## src/rtl/btc_nonce_scheduler.sv

```systemverilog
// Nonce-range scheduler: splits an inclusive 32-bit nonce range into chunks,
// hands them round-robin to idle hash cores, and latches the first reported hit.
module btc_nonce_scheduler #(
  parameter int NUM_CORES  = 4,
  parameter int CHUNK_LOG2 = 8
) (
  input  logic                      clk,
  input  logic                      wb_rst,
  input  logic                      cfg_start,
  input  logic                      cfg_stop,
  input  logic [31:0]               cfg_nonce_lo,
  input  logic [31:0]               cfg_nonce_hi,
  input  logic [NUM_CORES-1:0]      core_req,
  input  logic [NUM_CORES-1:0]      core_busy,
  input  logic [NUM_CORES-1:0]      core_found,
  input  logic [NUM_CORES*32-1:0]   core_found_nonce,
  output logic [NUM_CORES-1:0]      core_grant,
  output logic [31:0]               core_base,
  output logic [CHUNK_LOG2:0]       core_len,
  output logic                      busy,
  output logic                      done,
  output logic                      found,
  output logic [31:0]               found_nonce,
  output logic [2:0]                found_core,
  output logic                      irq
);

  typedef enum logic [1:0] {
    S_IDLE     = 2'd0,
    S_DISPATCH = 2'd1,
    S_DRAIN    = 2'd2,
    S_DONE     = 2'd3
  } state_e;

  localparam logic [32:0] CHUNK = 33'd1 << CHUNK_LOG2;

  state_e                 state_q, state_d;
  logic [32:0]            next_q, next_d;
  logic [31:0]            last_q, last_d;
  logic [2:0]             rr_q, rr_d;
  logic [NUM_CORES-1:0]   grant_q, grant_d;
  logic [31:0]            base_q, base_d;
  logic [CHUNK_LOG2:0]    len_q, len_d;
  logic                   found_q, found_d;
  logic [31:0]            found_nonce_q, found_nonce_d;
  logic [2:0]             found_core_q, found_core_d;
  logic                   busy_q, busy_d;
  logic                   done_q, done_d;
  logic                   irq_q, irq_d;

  logic [7:0]             elig_s;
  logic [3:0]             cand_s;
  logic                   arb_valid_s;
  logic [2:0]             arb_idx_s;
  logic                   hit_any_s;
  logic [2:0]             hit_idx_s;
  logic [31:0]            hit_nonce_s;
  logic                   in_search_s;
  logic                   hit_take_s;
  logic                   start_acc_s;
  logic                   range_bad_s;
  logic                   grant_v_s;
  logic [32:0]            rem_s;
  logic [CHUNK_LOG2:0]    len_s;
  logic                   exhaust_s;

  // Round-robin search from rr_q; the core granted last cycle is masked off.
  always_comb begin
    elig_s      = 8'(core_req & ~grant_q);
    cand_s      = 4'd0;
    arb_valid_s = 1'b0;
    arb_idx_s   = 3'd0;
    for (int i = 0; i < NUM_CORES; i++) begin
      cand_s      = {1'b0, rr_q} + 4'(i);
      cand_s      = (cand_s >= 4'(NUM_CORES)) ? (cand_s - 4'(NUM_CORES)) : cand_s;
      arb_idx_s   = (!arb_valid_s && elig_s[cand_s[2:0]]) ? cand_s[2:0] : arb_idx_s;
      arb_valid_s = arb_valid_s | elig_s[cand_s[2:0]];
    end
  end

  // Lowest-index hit wins: scan downward so the lowest set bit is written last.
  always_comb begin
    hit_any_s   = |core_found;
    hit_idx_s   = 3'd0;
    hit_nonce_s = 32'd0;
    for (int j = NUM_CORES - 1; j >= 0; j--) begin
      hit_idx_s   = core_found[j] ? 3'(j) : hit_idx_s;
      hit_nonce_s = core_found[j] ? core_found_nonce[32*j +: 32] : hit_nonce_s;
    end
  end

  // Chunk sizing in 33 bits so a range ending at 0xFFFFFFFF exhausts via the carry.
  always_comb begin
    rem_s       = {1'b0, last_q} + 33'd1 - next_q;
    len_s       = (rem_s >= CHUNK) ? CHUNK[CHUNK_LOG2:0] : rem_s[CHUNK_LOG2:0];
    exhaust_s   = (rem_s <= CHUNK);
    in_search_s = (state_q == S_DISPATCH) || (state_q == S_DRAIN);
    hit_take_s  = in_search_s && hit_any_s && !found_q;
    start_acc_s = cfg_start && ((state_q == S_IDLE) || (state_q == S_DONE));
    range_bad_s = (cfg_nonce_hi < cfg_nonce_lo);
    grant_v_s   = (state_q == S_DISPATCH) && arb_valid_s && !hit_any_s && !cfg_stop;
  end

  // State register.
  always_ff @(posedge clk) begin
    if (wb_rst) begin
      state_q <= S_IDLE;
    end else begin
      state_q <= state_d;
    end
  end

  // Next-state logic.
  always_comb begin
    state_d = state_q;
    case (state_q)
      S_IDLE, S_DONE: begin
        if (start_acc_s) begin
          state_d = range_bad_s ? S_DONE : S_DISPATCH;
        end else begin
          state_d = state_q;
        end
      end
      S_DISPATCH: begin
        if (hit_take_s || cfg_stop || (grant_v_s && exhaust_s)) begin
          state_d = S_DRAIN;
        end else begin
          state_d = S_DISPATCH;
        end
      end
      S_DRAIN: begin
        if ((core_busy == {NUM_CORES{1'b0}}) && (grant_q == {NUM_CORES{1'b0}})) begin
          state_d = S_DONE;
        end else begin
          state_d = S_DRAIN;
        end
      end
      default: state_d = S_IDLE;
    endcase
  end

  // Output and datapath next values.
  always_comb begin
    next_d        = next_q;
    last_d        = last_q;
    rr_d          = rr_q;
    grant_d       = {NUM_CORES{1'b0}};
    base_d        = base_q;
    len_d         = len_q;
    found_d       = found_q;
    found_nonce_d = found_nonce_q;
    found_core_d  = found_core_q;
    if (start_acc_s) begin
      next_d        = {1'b0, cfg_nonce_lo};
      last_d        = cfg_nonce_hi;
      found_d       = 1'b0;
      found_nonce_d = 32'd0;
      found_core_d  = 3'd0;
    end else if (grant_v_s) begin
      next_d = next_q + 33'(len_s);
      rr_d   = (({1'b0, arb_idx_s} + 4'd1) >= 4'(NUM_CORES)) ? 3'd0 : (arb_idx_s + 3'd1);
      base_d = next_q[31:0];
      len_d  = len_s;
      for (int k = 0; k < NUM_CORES; k++) begin
        grant_d[k] = (arb_idx_s == 3'(k));
      end
    end else if (hit_take_s) begin
      found_d       = 1'b1;
      found_nonce_d = hit_nonce_s;
      found_core_d  = hit_idx_s;
    end else begin
      next_d = next_q;
    end
    busy_d = (state_d == S_DISPATCH) || (state_d == S_DRAIN);
    done_d = (state_d == S_DONE);
    irq_d  = (state_d == S_DONE) && ((state_q != S_DONE) || start_acc_s);
  end

  // Datapath and output registers.
  always_ff @(posedge clk) begin
    if (wb_rst) begin
      next_q        <= 33'd0;
      last_q        <= 32'd0;
      rr_q          <= 3'd0;
      grant_q       <= {NUM_CORES{1'b0}};
      base_q        <= 32'd0;
      len_q         <= {(CHUNK_LOG2+1){1'b0}};
      found_q       <= 1'b0;
      found_nonce_q <= 32'd0;
      found_core_q  <= 3'd0;
      busy_q        <= 1'b0;
      done_q        <= 1'b0;
      irq_q         <= 1'b0;
    end else begin
      next_q        <= next_d;
      last_q        <= last_d;
      rr_q          <= rr_d;
      grant_q       <= grant_d;
      base_q        <= base_d;
      len_q         <= len_d;
      found_q       <= found_d;
      found_nonce_q <= found_nonce_d;
      found_core_q  <= found_core_d;
      busy_q        <= busy_d;
      done_q        <= done_d;
      irq_q         <= irq_d;
    end
  end

  assign core_grant  = grant_q;
  assign core_base   = base_q;
  assign core_len    = len_q;
  assign busy        = busy_q;
  assign done        = done_q;
  assign found       = found_q;
  assign found_nonce = found_nonce_q;
  assign found_core  = found_core_q;
  assign irq         = irq_q;

endmodule

```

## config.mk

```make
export PLATFORM = ihp-sg13g2
export DESIGN_NAME = btc_nonce_scheduler
export DESIGN_NICKNAME = d
export VERILOG_FILES = /design/src/rtl/btc_nonce_scheduler.sv
export SDC_FILE = /design/constraint.sdc
export NUM_CORES = 1
export LEC_CHECK = 0
export BUFFER_PORTS_ARGS = -buffer_cell sg13g2_buf_2
export CAP_MARGIN = 10
export CELL_PAD_IN_SITES_DETAIL_PLACEMENT = 0
export CELL_PAD_IN_SITES_GLOBAL_PLACEMENT = 2
export CORE_MARGIN = 24
export CORE_UTILIZATION = 35
export DETAILED_ROUTE_END_ITERATION = 6
export PLACE_DENSITY_LB_ADDON = 0.1
export SLEW_MARGIN = 30
export SYNTH_ARGS = -nofsm -noshare
export SYNTH_HDL_FRONTEND = slang
export SYNTH_SLANG_ARGS = --single-unit
```

## constraint.sdc

```tcl
create_clock -name clk -period 3.39 [get_ports clk]
set_input_delay 0.339 -clock clk [delete_from_list [all_inputs] [get_ports clk]]
set_output_delay 0.339 -clock clk [all_outputs]
set_load 0.02 [all_outputs]
```

Word-level counts from Yosys, hierarchy flattened
Cells that the tools add are included.
{"block": "classes", "add_sub_neg": 12, "mul": 0, "div": 0, "order_cmp": 12, "eq_ne": 10, "n_shift": 0, "muxes": 33, "bitwise_logic": 7, "n_reduce_logical": 35}
{"op": "2-to-1 mux 32 bit", "n": 6}
{"op": "adder 32 x 1 -> 33 bit, second input constant", "n": 1}
{"op": "adder 33 x 9 -> 33 bit", "n": 1}
{"op": ">= comparator 33 x 9 -> 1 bit, second input constant", "n": 1}
{"op": "less-or-equal comparator 33 x 9 -> 1 bit, second input constant", "n": 1}
{"op": "subtractor 33 bit", "n": 1}
{"op": "less-than comparator 32 bit", "n": 1}
{"op": "2-to-1 mux 3 bit", "n": 9}
{"op": ">= comparator 4 x 3 -> 1 bit, second input constant", "n": 4}
{"op": "less-than comparator 3 x 4 -> 1 bit, second input constant", "n": 4}
{"op": "2-to-1 mux 2 bit", "n": 7}
{"op": "binary-select mux 1 bit (select 3 bit)", "n": 4}
{"op": "logical AND 1 bit", "n": 12}
{"op": "subtractor 3 bit, second input constant", "n": 4}
{"op": "2-to-1 mux 9 bit", "n": 1}
{"op": "adder 3 x 1 -> 4 bit, second input constant", "n": 2}
{"op": "adder 3 x 2 -> 4 bit, second input constant", "n": 2}
{"op": "bitwise AND 4 x 8 -> 8 bit", "n": 1}
{"op": "== test 2 bit, second input constant", "n": 4}
{"op": "zero test 4 bit", "n": 2}
{"op": "inverter 4 -> 8 bit", "n": 1}
{"op": "== test 3 x 2 -> 1 bit, second input constant", "n": 2}
{"op": "zero test 1 bit", "n": 6}
{"op": "logical OR 1 bit", "n": 6}
{"op": "16 further kinds", "n": 26}
{"block": "word_totals", "ff_bits": 154, "latch_bits": 0, "ramBits": 0, "rom_bits": 0, "inputBits": 208, "output_inout_bits": 84, "word_cells": 123, "n_memories": 0}

Longest topological paths before layout
Gate-level depths: netlist of run 1.
{"block": "depth", "word_depth": 17, "ltp_mapped": 20, "mapped_depth_nobuf": 13}

Worst setup path before layout of run 1
OpenSTA, ideal clock, no wires.
{"block": "synth_path", "kind": "register to register", "start": "register next_q[20]", "end": "register next_q[2]", "setup_ps": 126, "arrival_time_ps": 2400, "required_time_ps": 3264, "slack_ps": 864, "stages_incl_launch_ff": 19, "path_buffers": 5, "synth_period_minus_slack_ps": 2526, "path_cell_list": "dfrbpq_1 > buf_8 > xnor2_1 > mux2_2 > mux2_1 > o21ai_1 > buf_4 > or3_1 > buf_4 > mux2_1 > or4_1 > nor4_1 > nand4_1 > nor3_1 > buf_4 > buf_8 > mux2_1 > nand2_2 > a21oi_2"}
{"block": "synth_between", "elab_chain_len": 6}
{"item": "from (decl)", "line_no": "38", "text": "logic [32:0] next_q, next_d;"}
{"item": "from (signal assigned)", "line_no": "195", "text": "next_q <= next_d;"}
{"item": "subtractor 33 bit", "line_no": "94", "text": "rem_s = {1'b0, last_q} + 33'd1 - next_q;"}
{"item": ">= comparator 33 x 9 -> 1 bit", "line_no": "95", "text": "len_s = (rem_s >= CHUNK) ? CHUNK[CHUNK_LOG2:0] : rem_s[CHUNK_LOG2:0];"}
{"item": "2-to-1 mux 9 bit", "line_no": "95"}
{"item": "adder 33 x 9 -> 33 bit", "line_no": "160", "text": "next_d = next_q + 33'(len_s);"}
{"item": "2-to-1 mux 32 bit", "line_no": "159", "text": "end else if (grant_v_s) begin"}
{"item": "2-to-1 mux 32 bit", "line_no": "153", "text": "if (start_acc_s) begin"}
Every way passes these cells. The select of a mux whose other input is x is not followed.
A chain may end at the register's enable or synchronous reset.

Worst setup path in the final report of run 1
{"block": "layout_path", "start": "register next_q[4]", "end": "register next_q[13]"}
{"block": "layout_between", "elab_chain_len": 6}
{"item": "subtractor 33 bit", "line_no": "94"}
{"item": ">= comparator 33 x 9 -> 1 bit", "line_no": "95"}
{"item": "2-to-1 mux 9 bit", "line_no": "95"}
{"item": "adder 33 x 9 -> 33 bit (*)", "line_no": "160"}
{"item": "2-to-1 mux 32 bit (*)", "line_no": "159"}
{"item": "2-to-1 mux 32 bit (*)", "line_no": "153"}
Every way passes the cells marked *; elsewhere a longest branch is shown, timed or not. The select of a mux whose other input is x is not followed.

==> run summary, run 1 <==
The final worst setup slack was 262.3 ps. Compared with the post-synthesis result, the final layout area differs by 18.42%. For this run, the top clock speed supported by timing is 319.7 MHz. Number of pins with negative max-slew slack in the final report: 0. The core region is 0.06516 sq mm.

The detailed router placed 13120 vias in this run. Along the worst hold path, the cell count comes to 3. Among all flip-flop cells after synthesis, the most frequent one is sg13g2_dfrbpq_1. The logs give 0.3206 for the proportion of synthesized chip area in sequential cells and 0.02323 sq mm for the post-synthesis cell area. The worst hold-check path type is in -> reg.

Post-CTS timing repair inserted 0 buffers for setup. Power density over the cells: 238.4 mW/mm^2. After detailed routing, the number of remaining DRC violations is 0.

Including well taps, the total number of placed cells is 2153. The routed design uses 29760 um of Metal3 wire. The tools report the nature of the critical path startpoint as a flip-flop. Entering global routing, the biggest net connects 17 pins.

The required time of the critical path came out at 3650 ps. The post-synthesis average cell area was 13.06 sq um; the final worst clock skew was 14.67 ps. The cell count after synthesis came out at 1778. Setup repair after global routing left no endpoint under its margin. The clock transition at the registers of the reported paths was 30 ps. Across the placement rows, the number of tap cells is 0. The logs give 0.09339 for the global routing usage summed across all routing layers and 0 ps for the total negative setup slack. Type of destination of the critical path: a flip-flop. The first detailed-routing pass ran for 5 iterations. Prior to clock tree synthesis, the placed netlist has a worst setup slack of 307.1 ps.

Number of max-capacitance violations reported: 0. Using the TritonRoute via totals, the vias-per-cell ratio works out to 5.938. The first routing iteration left 629 violations.

TritonCTS built the clock tree. Root buffer cell: sg13g2_buf_8. The tools report the final standard cell utilization of the core as 0.4221. The run gives 292 as the top-level I/O count. The average wire per standard cell is 30.71 um, and the critical path's largest stage delay is 310 ps.

The flow ran to the end, but the final reports show violations. The run gives 13620 as the via count of the first global-routing pass. The library cell used most frequently in the layout, excluding fill and tap cells, is sg13g2_buf_2. The logs give 0.6080 for the routability congestion estimate from global placement and 36760 um for the post-route Metal2 wirelength. Distinct cell type count after synthesis: 39. The die is 305.6 um tall. The critical setup path kind was reg -> reg.

The starting density of the core came out at 0.3565. The slowest stage of the critical path is the sg13g2_a21oi_1 cell. In this design, the critical path's most frequently occurring cell is sg13g2_mux2_1. The run gives 57850 um as the detailed placer's ending HPWL. The run gives 0.8044 as the tightest slew margin relative to the limit. In the layout the commonest cells are sg13g2_buf_2, sg13g2_nand2_1, sg13g2_a21oi_1. The floorplan step defined a die boundary enclosing 0.09339 sq mm.

After floorplanning, the core was divided into 67 placement rows. Worst-case reg-to-reg path depth: 16. The final reports fail on fanout limit. Final net count: 2412. The tools report the post-cts hold buffer count as 0. The share of layout cells above drive strength 1 is 0.1620, and the number of synthesis warnings is 1. The number of max-fanout violations in the final report came out at 1. The final clock period utilization by the worst path is 0.9226. Counting the buffers created by CTS gives 49. The clock passes through at most 3 buffers.

The standby leakage power is 2441 nW, and the setup-violating endpoint count in the final report is 0. Number of clock sinks: 152. The number of antenna diodes in the final layout is 0.

In this run the tool buffered the top-level ports with 290 buffer cells. The floorplan step set the die width to 305.6 um. After clock tree synthesis, the repair step resized 0 gates. The run gives 0 as the residual overflow from global routing.

The worst endpoint data arrival time was 3380 ps. Of all nets on the critical path, the largest fanout is 8. For the pin with the worst max-slew slack, the measured transition is 490.5 ps. In this run, synthesis produced a sequential element count of 152. The final count of hold timing violations is 0, and the routed wire length on Metal4 is 1348 um.

Once layout is complete, the cells apart from fillers number 2210. The tools report the largest voltage drop on the vdd net as 3.124 mV. The clock latency reported for the late side of the worst-skew pair was 390 ps; the time the worst path needs with I/O delays and setup was 3128 ps. Global-route wire length before repair: 99790 um.

The H-tree was split into 5 levels. The final layout contains routed wiring with a total length of 67870 um. The number of antenna violations at the first check in global routing is 0. The signal on the critical path passes through buf_1 > xor2_1 > mux2_1 > mux2_1 > a22oi_1 > a21oi_1 > a221oi_1 > o21ai_1 > xnor2_1 > nand4_1 > nor4_2 > buf_2 > buf_1 > nor4_2 > mux2_1 > a21oi_1. The count of nets left with antenna violations once routing finished came out at 0.
-- final timing paths --
kind	startpoint	to	slack, ps
worst min register to register	core_base[16]$_SDFFE_PP0P_	core_base[16]$_SDFFE_PP0P_	290
worst max-delay path	next_q[4]$_SDFFE_PP0P_	next_q[13]$_SDFFE_PP0P_	260
worst min-delay path	cfg_nonce_hi[3]	last_q[3]$_SDFFE_PP0P_	130
worst max register to register	next_q[4]$_SDFFE_PP0P_	next_q[13]$_SDFFE_PP0P_	260
-- state kept, by name (all words and copies together), names as in the netlist, 2 cells and up --
name and cells:
core_grant 4, last_q 32, found_nonce 32, core_len 9, core_base 32, rr_q 2, next_q 33, state_q 2
found_core 2
-- cells in the mapped netlist (21+ instances only) --
| library cell | instances | area, sq um |
|---|---|---|
| sg13g2_a22oi_1 | 52 | 564.1 |
| sg13g2_inv_1 | 53 | 288.5 |
| sg13g2_buf_2 | 44 | 399.2 |
| sg13g2_nor4_1 | 21 | 228.6 |
| sg13g2_a221oi_1 | 61 | 885.4 |
| sg13g2_buf_1 | 124 | 899.9 |
| sg13g2_nor2_1 | 121 | 878.2 |
| sg13g2_nor2b_1 | 99 | 898.1 |
| sg13g2_o21ai_1 | 116 | 1052 |
| sg13g2_xor2_1 | 23 | 333.8 |
| sg13g2_nand2_1 | 249 | 1807 |
| sg13g2_nand3_1 | 37 | 335.7 |
| sg13g2_dfrbpq_1 | 152 | 7446 |
| sg13g2_nand2b_1 | 91 | 825.6 |
| sg13g2_a21o_1 | 25 | 317.5 |
| sg13g2_mux2_1 | 44 | 798.3 |
| sg13g2_xnor2_1 | 68 | 987.0 |
| sg13g2_nor3_1 | 66 | 598.8 |
| sg13g2_buf_4 | 26 | 377.4 |
| sg13g2_and2_1 | 28 | 254.0 |
| sg13g2_a21oi_1 | 172 | 1560 |
-- metrics by stage --
step	hold slack [ps]	power, W	instance area (sq um)
floorplan	283.3	0.004062	24320
global placement	289.6	0.004507	25960
detailed placement	290.4	0.004506	25960
CTS	89.19	0.006589	27500
global route	62.12	0.006889	27500
finish	134.4	0.006556	27500
-- critical path, delay by kind of cell, from the launching register on --
kind,cells,cell delay (ps)
compound gates,5,930
xor+xnor,2,330
buf+inv,3,540
flops,1,220
mux,3,470
simple gates,3,530
-- per-layer routing --
metal | vias to the layer above | global-route usage | part of all wire
Metal5 | - | 0 | 0
Metal4 | 0 | 0 | 0.020
Metal3 | 218 | 0.1471 | 0.44
Metal2 | 6055 | 0.2352 | 0.54
Metal1 | 6851 | - | -
-- area by class of cell --
class / instances / area (sq um)
Clock buffer: 49 / 1504
Timing Repair Buffer: 432 / 3663
Fill cell: 4306 / 37650
Multi-Input combinational cell: 1363 / 13450
Tie cell: 153 / 1110
Inverter: 53 / 288.5
Sequential cell: 152 / 7446
Clock inverter: 8 / 43.55
-- power breakdown --
part	internal, W	total [W]	switching (W)
Sequential	0.00262	0.00272	0.0000949
Clock	0.00141	0.00206	0.000654
Combinational	0.000730	0.00177	0.00104
-- cell families after synthesis --
group                  after synthesis  synth area share
AO/OA/AOI/OAI                      432            0.1923
XOR/XNOR                            91           0.05688
buffers and inverters              261           0.09977
flip-flops                         152            0.3206
multiplexers                        46           0.03609
other                                2         0.0006250
AND/OR/NAND/NOR                    794            0.2937
Note: power is estimated with default switching activity, not from simulation.
==> run 2: changes to the inputs <==
CORE_UTILIZATION = 25   (was 35)
==> run summary, run 2 (synthesis results as in run 1) <==
The worst endpoint data arrival time came out at 3220 ps. The run gives 0.389 as the power share of the clock group. The cell type group with the largest total delay on the critical path is buffers and inverters.

The starting density of the core is 0.2552, and the routability congestion estimate from global placement is 0.5983. Across all setup checks in the final design, the least slack found is 343.8 ps. TritonCTS built the clock tree.

Leaving out fill and tap cells, the most frequent cell in the layout is sg13g2_buf_2. In this run, post-CTS hold repair placed 0 buffers. In this run, CTS created clock tree buffers numbering 49. For the worst setup path, the data required time is 3570 ps. The first detailed-routing pass ran for 5 iterations. In the routed design, unresolved DRC markers number 0. Walking the worst path, the cells encountered are xor2_1 > mux2_1 > mux2_1 > a22oi_1 > a21oi_2 > buf_1 > a221oi_1 > o21ai_1 > xnor2_1 > nand4_1 > buf_2 > nor3_1 > buf_2 > buf_1 > buf_1 > nand3_1 > a21oi_1. Wire segments on Metal4 add up to 615 um in the final route. Relative to the synthesized area, the layout overhead comes to 21.67%. Internal power comes to 0.005459 W. The depth of the CTS H-tree is 5. In this run the power density over the cells is 263.2 mW/mm^2.

The number of max-capacitance violations reported was 0; the residual antenna-violating net count after detailed routing was 0. The clock transition at the registers of the reported paths is 20 ps. Launching point of the worst reg2reg path: last_q[4]$_SDFFE_PP0P_. The register-to-register path setup slack is 340 ps.

Count of buffers from port buffering: 290. The register with the highest flop count was next_q. The time the worst path needs with I/O delays and setup works out to 3046 ps. The total overflow left after global routing is 0. The critical path contains buffers and inverters numbering 5 combined. The number of pins with negative max-slew slack in the final report came out at 0.

Worst hold-check path type: in -> reg. The global-route wire length before repair came out at 106200 um. The flow inserted 0 tap cells.

The worst setup path is launched from a flip-flop. The routed wire length is 73650 um. The root buffer cell was sg13g2_buf_16. The run finished, with violations left. The floorplan step defined a core boundary enclosing 0.09102 sq mm. In this design, the stage delay of the slowest critical-path cell is 280 ps. VDD sags by at most 6.667 mV. The slowest stage of the critical path is the sg13g2_dfrbpq_1 cell. The run gives 0.3105 as the final standard cell utilization of the core. The tools report the maximum operating frequency as 328.3 MHz. Overall power: 0.007437 W.

During I/O placement, the number of pins put on the boundary was 292. The terminating pin of the worst hold path was last_q[14]$_SDFFE_PP0P_. After the first detailed-routing iteration, the DRC count stood at 545. The critical setup path kind was reg -> reg. The HPWL after detailed placement is 63550 um.

The startpoint identified for the worst hold timing path is cfg_nonce_hi[14]. In this run the vertical extent of the chip is 352.8 um. The clock net in this run drives a total of 152 sinks.

The tools report the final count of hold timing violations as 0. The via count of the first global-routing pass came out at 13720. The die covers 0.1245 sq mm. The floorplan has 79 rows.

The final clock period utilization by the worst path is 0.8986. The tools report the via count as 13060. Leaving out fill and tap cells, the most frequent cells in the layout are sg13g2_buf_2, sg13g2_nand2_1, sg13g2_a21oi_1. The tightest slew margin relative to the limit was 0.7742; the worst-case reg-to-reg path depth was 17. The measured slew at the worst slew-check pin is 566.3 ps, and the largest net degree at the start of global routing is 17. Dividing the detail-routed wire length by the instance count gives 33.34 um. The run gives 0.245 as the combinational power share. The switching portion of total power was 0.2654; the number of flip-flops under the largest register name was 33.

The maximum buffer depth of the clock tree was 3. The final worst clock skew was 28.13 ps. For this design the static power due to leakage is 4014 nW. The run gives 37390 um as the total Metal3 wirelength after detailed routing. Setup violations remaining at the end of the flow were counted as 0. In this run the worst path has a maximum fanout of 8.

The post-route Metal2 wirelength came out at 35640 um. The final net count came out at 2411. For this design the total switching power over the nets is 0.001974 W.

The number of antenna violations at the first check in global routing was 0. The worst hold path passes through 3 cells. The worst setup slack before clock tree synthesis is 151.3 ps, and the floorplan die width is 352.8 um.

In this design, the critical path's most frequently occurring cell is sg13g2_buf_1. The logs give 1 for the number of max-fanout violations in the final report and 0.366 for the proportion of power drawn by flip-flops and latches. Type of destination of the critical path: a flip-flop. The tools report the number of antenna cells inserted as 0.

The endpoint identified for the worst register-to-register timing path is core_len[7]$_SDFFE_PP0P_. The number of vias per cell after detailed routing came out at 5.912. The final reports fail on fanout limit. The share of layout cells above drive strength 1 works out to 0.1666. The clock reaches the later pin of the worst-skew pair after 320 ps. The tools report the global routing usage summed across all routing layers as 0.07589.
-- run 2: tightest hold or removal path: cells and delay by family --
kind                   cells  cell delay (ps)
AO/OA/AOI/OAI              1               50
AND/OR/NAND/NOR            1               30
buffers and inverters      1               70
-- run 2: how the worst max path moves through the flow --
stage	from	endpoint	cells past startpoint
after floorplan	next_q[20]$_SDFFE_PP0P_	next_q[2]$_SDFFE_PP0P_	18
after global placement	last_q[6]$_SDFFE_PP0P_	core_len[6]$_SDFFE_PP0P_	16
after detailed placement	last_q[6]$_SDFFE_PP0P_	core_len[6]$_SDFFE_PP0P_	16
after CTS	last_q[6]$_SDFFE_PP0P_	core_len[6]$_SDFFE_PP0P_	16
after global routing	next_q[7]$_SDFFE_PP0P_	core_len[6]$_SDFFE_PP0P_	18
final	last_q[4]$_SDFFE_PP0P_	core_len[7]$_SDFFE_PP0P_	17
-- run 2: power groups by stage --
stage / registers, W / logic (W) / clock network (W)
3_3_place_gp: 0.00273 / 0.00185 / 0
6_report: 0.00272 / 0.00182 / 0.00289
4_1_cts: 0.00272 / 0.00184 / 0.00293
3_5_place_dp: 0.00274 / 0.00182 / 0
5_1_grt: 0.00274 / 0.00204 / 0.00302
2_1_floorplan: 0.00272 / 0.00135 / 0
-- run 2: final cells by class --
type                    count  area [sq um]
fillers                  6361         62760
multi-input cells        1363         13480
flip-flops and latches    152          7446
repair buffers            431          3671
clock buffers              49          2223
tie cells                 153          1110
inverters                  53         288.5
clock inverters             8         43.55
-- run 2: repair_timing --
item / in CTS / in global routing
endpoints found under the setup margin: 0 / 21
setup buffers: 0 / 4
resized for setup: 0 / 5
-- run 2: per-layer routing --
layer | global-route usage | up-vias | share of wire
Metal1 | - | 6869 | -
Metal2 | 0.1646 | 6090 | 0.48
Metal3 | 0.1406 | 100 | 0.51
Metal4 | 0 | 0 | 0.0084
Metal5 | 0 | - | 0
-- run 2: through the flow --
stage	area [sq um]	setup TNS, ps	instances	hold slack [ps]
2_1_floorplan	24320	0	1929	283.3
3_3_place_gp	25930	0	2148	287.7
3_5_place_dp	25930	0	2148	290.7
4_1_cts	28200	0	2205	161.2
5_1_grt	28260	-7.901	2209	87.34
6_report	28260	0	2209	206.4
